[config.mk]
export PLATFORM = ihp-sg13g2
export DESIGN_NAME = truth_table_sweeper
export DESIGN_NICKNAME = d
export VERILOG_FILES = /design/src/rtl/truth_table_sweeper.sv
export SDC_FILE = /design/constraint.sdc
export NUM_CORES = 1
export LEC_CHECK = 0
export ABC_AREA = 1
export ABC_CLOCK_PERIOD_IN_PS = 2050
export BUFFER_PORTS_ARGS = -buffer_cell sg13g2_buf_2
export CORE_AREA = 20 20 83 86
export CTS_CLUSTER_SIZE = 6
export DETAILED_ROUTE_END_ITERATION = 6
export DIE_AREA = 0 0 103 106
export GPL_ROUTABILITY_DRIVEN = 0
export MAX_ROUTING_LAYER = Metal4
export SLEW_MARGIN = 15
export SYNTH_ARGS = -nofsm -noshare
export SYNTH_HDL_FRONTEND = slang
export SYNTH_SLANG_ARGS = --single-unit
[constraint.sdc]
create_clock -name clk -period 2.05 [get_ports clk]
set_clock_uncertainty 0.1 [all_clocks]
set_input_delay 0.1025 -clock clk [delete_from_list [all_inputs] [get_ports clk]]
set_output_delay 0.1025 -clock clk [all_outputs]
set_load 0.05 [all_outputs]
[src/rtl/truth_table_sweeper.sv]
// Exhaustive-stimulus sequencer: walks all 2^N vectors in binary or Gray order for
// PASSES sweeps, holding each vector HOLD cycles before offering it over valid/ready.
module truth_table_sweeper #(
    parameter int unsigned N      = 3,
    parameter int unsigned PASSES = 2,
    parameter int unsigned HOLD   = 10,
    localparam int unsigned PW    = (PASSES > 1) ? $clog2(PASSES) : 1
) (
    input  logic          clk,
    input  logic          rst_n,
    input  logic          start,
    input  logic          mode,
    input  logic          abort,
    output logic [N-1:0]  vec_out,
    output logic          vec_valid,
    input  logic          vec_ready,
    output logic          last,
    output logic [PW-1:0] pass_idx,
    output logic          busy,
    output logic          done
);

    localparam int unsigned HW = $clog2(HOLD + 1);

    localparam logic [N-1:0]  IdxMax   = {N{1'b1}};
    localparam logic [PW-1:0] PassMax  = PW'(PASSES - 1);
    localparam logic [HW-1:0] HoldLoad = HW'(HOLD);

    typedef enum logic [1:0] {StIdle, StSettle, StSample, StDone} state_e;

    state_e        state_q, state_d;
    logic [N-1:0]  idx_q, idx_d;
    logic [PW-1:0] pass_q, pass_d;
    logic [HW-1:0] hold_q, hold_d;
    logic          mode_q, mode_d;
    logic          final_vec;

    assign final_vec = (idx_q == IdxMax) && (pass_q == PassMax);

    // State register; async reset returns every output to zero immediately.
    always_ff @(posedge clk or negedge rst_n) begin
        if (!rst_n) begin
            state_q <= StIdle;
            idx_q   <= '0;
            pass_q  <= '0;
            hold_q  <= '0;
            mode_q  <= 1'b0;
        end else begin
            state_q <= state_d;
            idx_q   <= idx_d;
            pass_q  <= pass_d;
            hold_q  <= hold_d;
            mode_q  <= mode_d;
        end
    end

    // Next-state: settle countdown, handshake advance with pass wrap, abort override.
    always_comb begin
        state_d = state_q;
        idx_d   = idx_q;
        pass_d  = pass_q;
        hold_d  = hold_q;
        mode_d  = mode_q;
        unique case (state_q)
            StIdle, StDone: begin
                if (start) begin
                    idx_d   = '0;
                    pass_d  = '0;
                    mode_d  = mode;
                    hold_d  = HoldLoad;
                    state_d = StSettle;
                end
            end
            StSettle: begin
                // hold_q == 1 marks the HOLD-th settle cycle
                if (hold_q == HW'(1)) begin
                    state_d = StSample;
                end else begin
                    hold_d = hold_q - HW'(1);
                end
            end
            StSample: begin
                if (vec_ready) begin
                    if (final_vec) begin
                        state_d = StDone;
                    end else begin
                        idx_d   = idx_q + N'(1);
                        if (idx_q == IdxMax) begin
                            pass_d = pass_q + PW'(1);
                        end
                        hold_d  = HoldLoad;
                        state_d = StSettle;
                    end
                end
            end
            default: state_d = StIdle;
        endcase
        // abort beats start and any in-flight handshake
        if (abort) begin
            state_d = StIdle;
            idx_d   = '0;
            pass_d  = '0;
            hold_d  = '0;
            mode_d  = 1'b0;
        end
    end

    // Outputs decoded from registered state; vec_out only moves when idx_q or mode_q does.
    always_comb begin
        vec_out   = mode_q ? (idx_q ^ (idx_q >> 1)) : idx_q;
        vec_valid = (state_q == StSample);
        busy      = (state_q == StSettle) || (state_q == StSample);
        done      = (state_q == StDone);
        last      = (state_q == StSample) && final_vec;
        pass_idx  = pass_q;
    end

endmodule

== Yosys cells after proc, flatten, opt, wreduce, memory -nomap -nowiden ==
Index checks and enable logic that the tools add are counted.

* Register bits: 11

* Add/subtract/negate cells: 3
* Eq/ne operators: 11
* Muxes and demuxes: 27
* Bitwise gates (word level): 1
* Reduce and logical (&&, ||, !) cells: 13

{| class="wikitable"
|+ Operator list
! operator !! number
|-
| $mux 4 || 5
|-
| $mux 3 || 5
|-
| $ne 3x3->1 const B || 4
|-
| $pmux 4 s3 || 1
|-
| $mux 2 || 5
|-
| $mux 1 || 8
|-
| $reduce_and 4->1 || 2
|-
| $ne 3x2->1 const B || 2
|-
| $pmux 2 s3 || 1
|-
| $pmux 3 s2 || 1
|-
| $reduce_and 5->1 || 1
|-
| $eq 2x2->1 const B || 2
|-
| $eq 4x1->1 const B || 1
|-
| $reduce_bool 2->1 || 2
|-
| $sub 4x1->4 const B || 1
|-
| $add 3x1->3 const B || 1
|-
| $eq 3x3->1 const B || 1
|-
| $reduce_and 3->1 || 1
|-
| $reduce_bool 3->1 || 1
|-
| $xor 3x2->3 || 1
|-
| $eq 2x1->1 const B || 1
|-
| $logic_and 1x1->1 || 2
|-
| $logic_not 2->1 || 1
|-
| $pmux 1 s2 || 1
|-
| 4 further kinds || 4
|}

== Logic depth before layout (Yosys ltp) ==
Gate-level depths: netlist (run 1).

* Depth after elaboration: 6
* Mapped depth: 10
* Gate-level depth less buffers: 10

== Worst setup path before layout (run 1) ==
No wires, ideal clock.

* Kind: register to register
* From: register state_q[1]
* To: register hold_q[3]
* Library setup time: 0.117 ns
* Arrival: 0.918 ns
* Required time: 1.833 ns
* Setup slack: 0.915 ns
* Cell stages (with the launch flop): 11
* Path buffers: 0
* Cells stage by stage: dfrbpq_1 inv_8 nor2_2 nand2_2 nor2_2 nor2_2 inv_2 nor2_2 inv_2 nand2_2 nand2_2

* Elaborated cells on any way between the ends: 12
* Classes of those cells: eq/ne (7); mux (2); reduce/logical (3)

{| class="wikitable"
|+ RTL lines
! element !! line !! text
|-
| start: declaration || 31 || <nowiki>state_e state_q, state_d;</nowiki>
|-
| start signal: assignment || 43 || <nowiki>state_q <= StIdle;</nowiki>
|-
| start signal: assignment || 49 || <nowiki>state_q <= state_d;</nowiki>
|-
| $eq 2x2->1 * || -- ||
|-
| named net vec_valid || 15 || <nowiki>output logic vec_valid,</nowiki>
|-
| $ne 3x3->1 (no source line), or another cell as far along || -- ||
|-
| $reduce_and 4->1 (no source line) / $mux 4 (equally long branches) || -- ||
|-
| end signal: assignment || 52 || <nowiki>hold_q <= hold_d;</nowiki>
|-
| end: declaration || 34 || <nowiki>logic [HW-1:0] hold_q, hold_d;</nowiki>
|}

The timed path passes the listed nets; every way through them passes the cells marked *.
A chain may end at the register's enable or synchronous reset.

== Worst setup path after layout (run 1) ==
* From: register state_q[1]
* To: register idx_q[1]

* Cells in the longest elaborated chain, start to end: 4
* Elaborated cells on any way between the ends: 11
* Classes of those cells: eq/ne (5); mux (2); reduce/logical (4)

{| class="wikitable"
|+ RTL lines
! element !! line !! text
|-
| $eq 2x2->1 / $logic_not 2->1 (equally long branches) || 64 || <nowiki>unique case (state_q)</nowiki>
|-
| $reduce_or 2->1 || 64 ||
|-
| $ne 3x3->1 (no source line), or another cell as far along || -- ||
|-
| $reduce_and 4->1 (no source line) / $mux 3 (equally long branches) || -- ||
|-
| end signal: assignment || 50 || <nowiki>idx_q <= idx_d;</nowiki>
|-
| end: declaration || 32 || <nowiki>logic [N-1:0] idx_q, idx_d;</nowiki>
|}

Parallel ways exist; a longest one is shown, timed or not.

==> flow_summary.yaml, run 1 <==
run_status:
  outcome: "complete, no violations"
placed_design:
  place_area_um2: 1412
  place.detailed.hpwl_um: 1794
  buffer_ports.inserted: 13
  count_of_placed_standard_cells_including_taps: 113
global_routing:
  vias_in_the_first_global_route: 635
  grt_usage_pct: 4.210
  gr_overflow_total: 0
  antenna_found_initial: 0
  grt_first_pass_wirelength_um: 3600
  maximum_number_of_pins_on_one_net_before_global_route_repair: 8
sta:
  max-slew-margin-rel_pct: 93.17
  layout_worst_path_cycle_share_pct: 55.92
  setup-violations-final: 0
  rsz0062_at_grt: "false"
  setup-tns-final_ps: 0
  timing_worst_slew_pin_value_ps: 171.3
  hold_violations: 0
  final-max-slew-violation-count: 0
  achievable-frequency_mhz: 872.4
  finalWorstPathRequiredPeriod_ps: 1146
  number_of_max_fanout_violations_in_the_final_report: 0
finish:
  final_core_util_pct: 38.27
  sequential_cell_area_um2: 538.9
  nFillCells: 262
  stdcell_area_um2: 1444
  multi_input_comb_area_um2: 640.5
  layout.nets: 124
  finish.cell_count_without_fillers: 117
  drive_above_1_share_pct: 29.91
  area_growth_syn_to_layout_pct: 11.64
  antenna_cells_inserted: 0
yosys:
  post_synth_inst_count: 100
  dominantRegCellSynth: "sg13g2_dfrbpq_1"
  seq_area_frac_synth_pct: 41.65
  synth.distinct_cells: 17
  synth.cell_area_um2: 1294
  yosys_top_cell_by_area: "sg13g2_dfrbpq_1"
  synth_top_area_share_pct: 41.65
  mappedNetlistNets: 106
  synthTopCellsByArea: "sg13g2_dfrbpq_1 (42%), sg13g2_nand2_1 (13%), sg13g2_nand2_2 (5.9%)"
  ys_warn_count: 1
  yosys_register_bits: 11
  synth_area_per_cell_um2: 12.94
clock_network:
  clk_latency_ps: 170
  post_cts.repair.setup_buffers: 0
  clkSinkCount: 11
  tritoncts: "done"
  ctsLongestPathBuffers: 2
  cts_resized: 0
  clock_tree.root_cell: "sg13g2_buf_2"
  worst_setup_hold_path_clk_slew_ps: 70
  htree_num_levels: 1
  total_clock_buffers_created_by_cts: 3
  cts.hold.buffers_added: 0
pwr:
  seq_power_share_pct: 52.6
  power.density_cell_area_nw_per_um2: 570.1
  p_leak_nw: 148.1
  power_switching_share_pct: 37.44
  clkPwrFrac_pct: 9.3
  power.share.combinational_pct: 38.1
  peakVddDrop_mv: 1.844
  totalPowerFinal_mw: 0.8233
  net-switching-power_mw: 0.3082
  internal_power_mw: 0.5149
routing:
  drt-vias-per-instance: 5.222
  vias: 611
  detail_route.first_pass.iterations: 4
  antenna_left: 0
  detail_route.wirelength_um: 2149
  drt-wirelength-per-cell_um: 18.37
  drtIter0Drc: 39
  drt_drc_violations_left: 0
floorplanning:
  nWellTaps: 0
  io_pins: 14
  fp.dieArea_um2: 10920
  die_w_um: 103
  design.core.area_um2: 3774
  die_h_um: 106
  initial_utilization_pct: 34.28
  number_of_placement_rows: 16
worst_setup_path:
  crit_path_end: "idx_q[1]"
  crit_start: "state_q[1]"
  rr_worst_depth: 8
  worst-path-max-fanout: 7
  startpoint_type: "register"
  rr_endpoint: "idx_q[1]"
  critical_path.reg2reg.startpoint: "state_q[1]"
  r2r_setup_slack_ps: 900
  critPathCaptureType: "register"
  worstPathArrival_ps: 1090
  worst-setup-path-type: "register to register"
  required_time_of_the_critical_path_ps: 1990
run:
  timing.max_cap.violations: 0
worst_hold_path:
  hp-class: "input port to register"
## routing by layer
layer / up-vias / global-route usage, % / wire length (um)
Metal4: 0 / 0 / 7
Metal1: 354 / - / -
Metal5: - / - / 0
Metal3: 4 / 5.300 / 1019
Metal2: 253 / 6.897 / 1123
## Yosys cell counts (2+ instances only)
| cell | number |
|---|---|
| sg13g2_nand2_1 | 23 |
| sg13g2_nand2_2 | 7 |
| sg13g2_xnor2_1 | 2 |
| sg13g2_inv_2 | 4 |
| sg13g2_inv_1 | 11 |
| sg13g2_nor2_1 | 7 |
| sg13g2_o21ai_1 | 8 |
| sg13g2_nor3_1 | 6 |
| sg13g2_nand3_1 | 3 |
| sg13g2_nor2_2 | 6 |
| sg13g2_dfrbpq_1 | 11 |
| sg13g2_a21oi_1 | 7 |
## stage by stage
stage	hold slack [ps]	setup slack [ps]
4_1_cts	11.28	902.4
2_1_floorplan	61.22	915.2
6_report	5.004	903.7
3_3_place_gp	184.7	952.0
3_5_place_dp	189.3	933.0
5_1_grt	14.26	813.1
## worst max-delay path, stage by stage, from the launching register on
cell	delay [ps]
sg13g2_dfrbpq_1	280
sg13g2_nand2_2	110
sg13g2_nand2_1	60
sg13g2_nor2_2	30
sg13g2_nor2_2	90
sg13g2_inv_2	70
sg13g2_nor2_2	140
sg13g2_nand2_1	90
sg13g2_o21ai_1	50
## flip-flops by register name, indices dropped and copies added (netlist names)
signal	cells
hold_q	4
idx_q	3
mode_q	1
pass_idx	1
state_q	2
## logic make-up after synthesis
logic type,synth area share [%]
AND/OR/NAND/NOR,36.75
flip-flops,41.65
XOR/XNOR,2.244
AO/OA/AOI/OAI,10.52
buffers and inverters,8.836
## how the worst min path moves through the flow
stage	start	end	depth (start not counted)
6_report	abort	mode_q	2
4_1_cts	abort	mode_q	2
5_1_grt	abort	mode_q	2
3_3_place_gp	abort	mode_q	2
2_1_floorplan	abort	mode_q	1
3_5_place_dp	abort	mode_q	2
## layout make-up
type,count,share of cell area [%]
repair buffers,14,8.668
flip-flops and latches,11,37.31
inverters,16,7.412
clock buffers,3,1.884
clock inverters,1,0.3769
multi-input cells,72,44.35
## power by group through the flow
stage,registers [mW],logic (mW),clock network (mW)
detailed placement,0.441,0.317,0
finish,0.433,0.313,0.0768
floorplan,0.440,0.236,0
global route,0.440,0.353,0.0841
global placement,0.437,0.318,0
CTS,0.434,0.320,0.0778
## cells in the final DEF, fill, tap and decap left out, drive strengths merged
cell / n
a21oi: 7
buf: 17
dfrbpq: 11
inv: 17
nand2: 30
nand2b: 2
nand3: 3
nand4: 1
nor2: 13
nor3: 6
o21ai: 8
xnor2: 2
Power figures use the tool's default switching activity.
==> inputs of run 2 (changes only) <==
ABC_CLOCK_PERIOD_IN_PS = 1100   (was 2050)
clock period = 1.1 ns   (was 2.05 ns; I/O delays follow)
==> run 2 against run 1 <==
  * Global-route usage is 0.42 points higher
  * Design area is 11% higher
  * Worst setup slack worse by 860 ps
  * First-iteration DRC count is 46% lower
  * Non-clock buffer count is 13 higher
  * Die area stayed put
  * Hold slack better by 19 ps
  * Combinational power is 110% higher
  * Via count is 11% higher
  * Critical path depth is 1 higher
==> flow_summary.yaml, run 2 (same netlist as run 1, synthesis figures left out) <==
run_status:
  outcome: "complete, no violations"
global_routing:
  grt_usage_pct: 4.629
  vias_in_the_first_global_route: 663
  gr_overflow_total: 0
  grt_first_pass_wirelength_um: 3880
  antenna_found_initial: 0
  maximum_number_of_pins_on_one_net_before_global_route_repair: 9
routing:
  wl_metal2_um: 1460
  drtIter0Drc: 21
  vias: 679
  drt_drc_violations_left: 0
  drt-wirelength-per-cell_um: 19.09
  metal3_length_um: 942
  route.metal4.wl_um: 78
  antenna_left: 0
  drt-vias-per-instance: 5.223
  detail_route.first_pass.iterations: 4
  detail_route.wirelength_um: 2482
  routed.top_layer: "Metal4"
placed_design:
  place.detailed.hpwl_um: 1933
  count_of_placed_standard_cells_including_taps: 117
  buffer_ports.inserted: 13
  dpl_worst_slack_ps: 7.187
finish:
  largest_register: "hold_q"
  sequential_cell_area_um2: 542.5
  largest_register_ff_count: 4
  drive_above_1_share_pct: 33.85
  finish.cell_count_without_fillers: 130
  layout.cells.most_common: "sg13g2_nand2_1"
  antenna_cells_inserted: 0
  layout.nets: 137
  multi_input_comb_area_um2: 673.1
  nFillCells: 240
  area_growth_syn_to_layout_pct: 24.40
  final_core_util_pct: 42.64
  most-common-layout-cells: "sg13g2_nand2_1 (22), sg13g2_buf_2 (16), sg13g2_inv_1 (12), sg13g2_buf_1 (10), sg13g2_dfrbpq_1 (9)"
  largestRegisters: "hold_q x4, idx_q x3, state_q x2"
worst_setup_path:
  slowest_delay_ps: 230
  required_time_of_the_critical_path_ps: 1030
  worst-setup-path-type: "register to register"
  r2r_setup_slack_ps: 50
  critPathCaptureType: "register"
  worstPathArrival_ps: 990
  timing.critical_path.max_delay_family: "simple AND/OR/NAND/NOR gates"
  slowest_stage: "sg13g2_dfrbpq_2"
  rr_worst_depth: 9
  startpoint_type: "register"
  worst-path-max-fanout: 7
  cell_breakdown_of_the_critical_path: "inv_8 > nand2_2 > nand2_2 > nor2_2 > nor2_2 > inv_2 > nor2_2 > nand2_1 > o21ai_1"
  sum_of_buffers_and_inverters_on_the_critical_path: 2
  critical_path.reg2reg.startpoint: "state_q[1]"
  most_common_cell_on_crit_path: "sg13g2_nor2_2"
  rr_endpoint: "idx_q[2]"
sta:
  rsz0062_at_grt: "true"
  layout_worst_path_cycle_share_pct: 95.61
  setup_ws_ps: 48.27
  number_of_max_fanout_violations_in_the_final_report: 0
  setup-violations-final: 0
  finalWorstPathRequiredPeriod_ps: 1052
  fin_hold_ws_ps: 24.02
  final-max-slew-violation-count: 0
  max-slew-margin-rel_pct: 89.93
  achievable-frequency_mhz: 950.8
  hold_violations: 0
  timing_worst_slew_pin_value_ps: 252.5
pwr:
  p_leak_nw: 142.2
  peakVddDrop_mv: 7.880
  power.density_cell_area_nw_per_um2: 1006
clock_network:
  worst_setup_hold_path_clk_slew_ps: 60
  clk_latency_ps: 170
  clkSinkCount: 11
  clock_tree.root_cell: "sg13g2_buf_2"
  htree_num_levels: 1
  total_clock_buffers_created_by_cts: 3
  ctsLongestPathBuffers: 2
  tritoncts: "done"
worst_hold_path:
  worst_hold_path_depth: 3
  hp-class: "input port to register"
  hp-start: "mode"
  worstHoldEndpoint: "mode_q"
run:
  timing.max_cap.violations: 0
floorplanning:
  die_h_um: 106
  design.core.area_um2: 3774
  initial_utilization_pct: 34.28
  nWellTaps: 0
  fp.dieArea_um2: 10920
  io_pins: 14
  die_w_um: 103
  number_of_placement_rows: 16
run 2: tightest hold or removal path, cell delays in order:
cell and delay [ps]:
sg13g2_buf_2 60, sg13g2_nor3_1 90, sg13g2_nor3_1 50
run 2: cell type report:
class | instances | area share [%]
sequential | 11 | 33.71
inverter | 16 | 6.652
multi-input combinational | 72 | 41.83
clock inverter | 1 | 0.3382
clock buffer | 3 | 1.691
timing repair buffer | 27 | 15.78
run 2: repair_timing:
item                       4_1_cts  5_1_grt
setup buffers                    0        6
hold buffers                     3        0
resized for setup                1        8
setup endpoints to repair        6        9
hold endpoints to repair         4        0
pin swaps                        0        4
run 2: stage by stage:
step                      power (mW)  TNS (ps)  area, um2
after CTS                      1.586         0       1526
after floorplan                1.263    -3.432       1295
final                          1.619         0       1609
after global routing           1.727    -27.62       1609
after detailed placement       1.432         0       1442
after global placement         1.421         0       1442
run 2: worst max-delay path by stage:
stage	from	endpoint	cells after the start
finish	state_q[1]	idx_q[2]	9
global route	state_q[0]	hold_q[1]	8
floorplan	state_q[1]	hold_q[3]	10
detailed placement	state_q[0]	idx_q[2]	8
CTS	state_q[1]	idx_q[2]	9
global placement	state_q[0]	idx_q[1]	8
run 2: power breakdown:
group	internal, mW	switching (mW)
clock	0.0574	0.0859
combinational	0.229	0.437
sequential	0.718	0.0905
total	1.00	0.614
run 2: per-layer routing:
layer / up-vias / track usage, %
Metal2: 286 / 9.931
Metal5: - / -
Metal3: 11 / 4.147
Metal1: 382 / -
Metal4: 0 / 0
==> inputs of run 3 (changes only) <==
ABC_AREA = default   (was 1)
==> run 3 against run 2 <==
  * The flow now finishes with violations (negative setup slack)
  * Via count shrank 4.6%
  * Clock power about the same
  * Design area fell by 1.6%
  * Sequential cell count unchanged
  * Core utilization decreased by 0.67 points
  * Largest power group unchanged
==> flow_summary.yaml, run 3 <==
routing:
  detail_route.first_pass.iterations: 4
  drt-vias-per-instance: 5.538
  antenna_left: 0
  detail_route.wirelength_um: 2432
  drt-wirelength-per-cell_um: 20.79
  vias: 648
  drt_drc_violations_left: 0
  drtIter0Drc: 82
yosys:
  mappedNetlistNets: 84
  ys_warn_count: 1
  yosys_register_bits: 11
  synth.distinct_cells: 25
  dominantRegCellSynth: "sg13g2_dfrbpq_1"
  yosys.cell_count.top_type: "sg13g2_dfrbpq_1"
  synth.cell_area_um2: 1201
  synth_area_per_cell_um2: 15.40
  synth_top_area_share_pct: 44.87
  seq_area_frac_synth_pct: 44.87
  yosys_top_cell_by_area: "sg13g2_dfrbpq_1"
  post_synth_inst_count: 78
  synthTopCellsByArea: "sg13g2_dfrbpq_1 (45%), sg13g2_a21oi_1 (5.3%), sg13g2_a21o_1 (4.2%)"
  synth_top_cells_by_count: "sg13g2_dfrbpq_1 (11), sg13g2_a21oi_1 (7), sg13g2_inv_1 (6), sg13g2_nand2_1 (6), sg13g2_nand2b_1 (5)"
global_routing:
  gr_overflow_total: 0
  maximum_number_of_pins_on_one_net_before_global_route_repair: 8
  grt_first_pass_wirelength_um: 4183
  antenna_found_initial: 0
  vias_in_the_first_global_route: 690
  grt_usage_pct: 4.832
sta:
  fin_hold_ws_ps: 31.95
  layout_worst_path_cycle_share_pct: 101.9
  setup-violations-final: 3
  final-max-slew-violation-count: 0
  achievable-frequency_mhz: 891.8
  setup_ws_ps: -21.27
  rsz0062_at_grt: "true"
  hold_violations: 0
  finalWorstPathRequiredPeriod_ps: 1121
  setup-tns-final_ps: -50.93
  max-slew-margin-rel_pct: 92.14
  timing_worst_slew_pin_value_ps: 197.2
  number_of_max_fanout_violations_in_the_final_report: 0
worst_setup_path:
  startpoint_type: "register"
  worst-setup-path-type: "register to register"
  slowest_stage: "sg13g2_dfrbpq_2"
  cell_breakdown_of_the_critical_path: "mux2_2 > mux2_2 > or2_1 > buf_1 > a21oi_2 > a21oi_2"
  worstPathArrival_ps: 1070
  worst-path-max-fanout: 5
  critPathCaptureType: "register"
  rr_worst_depth: 6
  slowest_delay_ps: 240
  required_time_of_the_critical_path_ps: 1050
finish:
  antenna_cells_inserted: 0
  layout.cells.most_common: "sg13g2_buf_1"
  layout.nets: 124
  largestRegisters: "hold_q x4, idx_q x3, state_q x2"
  drive_above_1_share_pct: 29.91
  largest_register: "hold_q"
  area_growth_syn_to_layout_pct: 31.87
  largest_register_ff_count: 4
  most-common-layout-cells: "sg13g2_buf_1 (19), sg13g2_buf_2 (18), sg13g2_dfrbpq_1 (9), sg13g2_nand2_1 (6), sg13g2_inv_1 (6)"
pwr:
  clkPwrFrac_pct: 14.1
  p_leak_nw: 142.9
  net-switching-power_mw: 0.2452
  internal_power_mw: 0.7590
  power.share.combinational_pct: 25.4
  power_switching_share_pct: 24.41
  seq_power_share_pct: 60.5
  power.density_cell_area_nw_per_um2: 634.1
  peakVddDrop_mv: 3.319
floorplanning:
  die_w_um: 103
  initial_utilization_pct: 31.83
  nWellTaps: 0
  design.core.area_um2: 3774
  number_of_placement_rows: 16
  fp.dieArea_um2: 10920
  die_h_um: 106
  io_pins: 14
placed_design:
  dpl_worst_slack_ps: 6.338
  buffer_ports.inserted: 13
  place.detailed.hpwl_um: 1859
worst_hold_path:
  worst_hold_path_depth: 3
  hp-class: "input port to register"
run_status:
  violated_checks: "negative setup slack"
  outcome: "finished, violations left"
clock_network:
  htree_num_levels: 1
  clkSinkCount: 11
  ctsLongestPathBuffers: 2
  total_clock_buffers_created_by_cts: 3
  tritoncts: "done"
  clk_latency_ps: 170
  clock_tree.root_cell: "sg13g2_buf_2"
  worst_setup_hold_path_clk_slew_ps: 70
run:
  timing.max_cap.violations: 0
## run 3: cell types whose count changed in the layout (fill, tap and decap cells not counted), sizes merged, moves of 4 or more
| cell | previous run | this run |
|---|---|---|
| inv | 17 | 10 |
| nor2 | 13 | 4 |
| mux2 | 0 | 4 |
| buf | 27 | 38 |
| o21ai | 8 | 2 |
| nand2 | 30 | 7 |
| a21o | 0 | 4 |
## run 3: final cells by class
type                    count  area, um2
clock buffers               3      27.22
clock inverters             1      5.443
inverters                   9      63.50
flip-flops and latches     11      542.5
repair buffers             37      321.1
multi-input cells          56      624.2
fillers                   246       2190
## run 3: power groups by stage
stage	clock, mW	combinational [mW]	sequential (mW)
6_report	0.142	0.255	0.607
5_1_grt	0.166	0.281	0.609
4_1_cts	0.148	0.238	0.606
3_5_place_dp	0	0.232	0.617
3_3_place_gp	0	0.227	0.616
2_1_floorplan	0	0.144	0.622
## run 3: final timing paths
path | startpoint | to | slack [ps]
min in group asynchronous | rst_n | state_q[0] | 370
min | abort | state_q[1] | 30
min reg2reg | hold_q[3] | hold_q[3] | 230
max reg2reg | state_q[0] | pass_idx | -20
max in group asynchronous | rst_n | idx_q[1] | 280
max | state_q[0] | pass_idx | -20
## run 3: per-layer routing
layer | vias up | wire [um] | global-route usage, %
Metal3 | 10 | 968 | 5.135
Metal5 | - | 0 | -
Metal2 | 287 | 1439 | 9.241
Metal4 | 0 | 24 | 0
Metal1 | 351 | - | -
## run 3: kinds of logic (layout without fill, tap and decap cells)
family,after synthesis,count (layout),share of synthesized area [%]
AO/OA/AOI/OAI,16,16,14.35
buffers and inverters,11,50,6.042
XOR/XNOR,2,2,2.417
AND/OR/NAND/NOR,34,34,25.98
flip-flops,11,11,44.87
multiplexers,4,4,6.345
## run 3: per-stage QoR
step                      instances  util (%)  power (mW)  instance area, um2
after floorplan                  78         -      0.7655                1210
after global placement          108     38.51      0.8434                1453
after detailed placement        108     38.51      0.8487                1453
after CTS                       115     40.19      0.9926                1517
after global routing            117     41.97       1.056                1584
final                           117     41.97       1.004                1584
## run 3: worst max-delay path, delay by kind of cell, from the launching register on
family	cells	cell delay, ps
buffers and inverters	1	80
AND/OR/NAND/NOR	1	130
flip-flops	1	240
AO/OA/AOI/OAI	2	120
multiplexers	2	340
## run 3: what timing repair did
item                                    4_1_cts  5_1_grt
endpoints found under the setup margin        2        8
resized for setup                             0       10
endpoints found under the hold margin         1        5
pin swaps                                     3        5
hold buffers                                  1        1
setup buffers                                 2        1
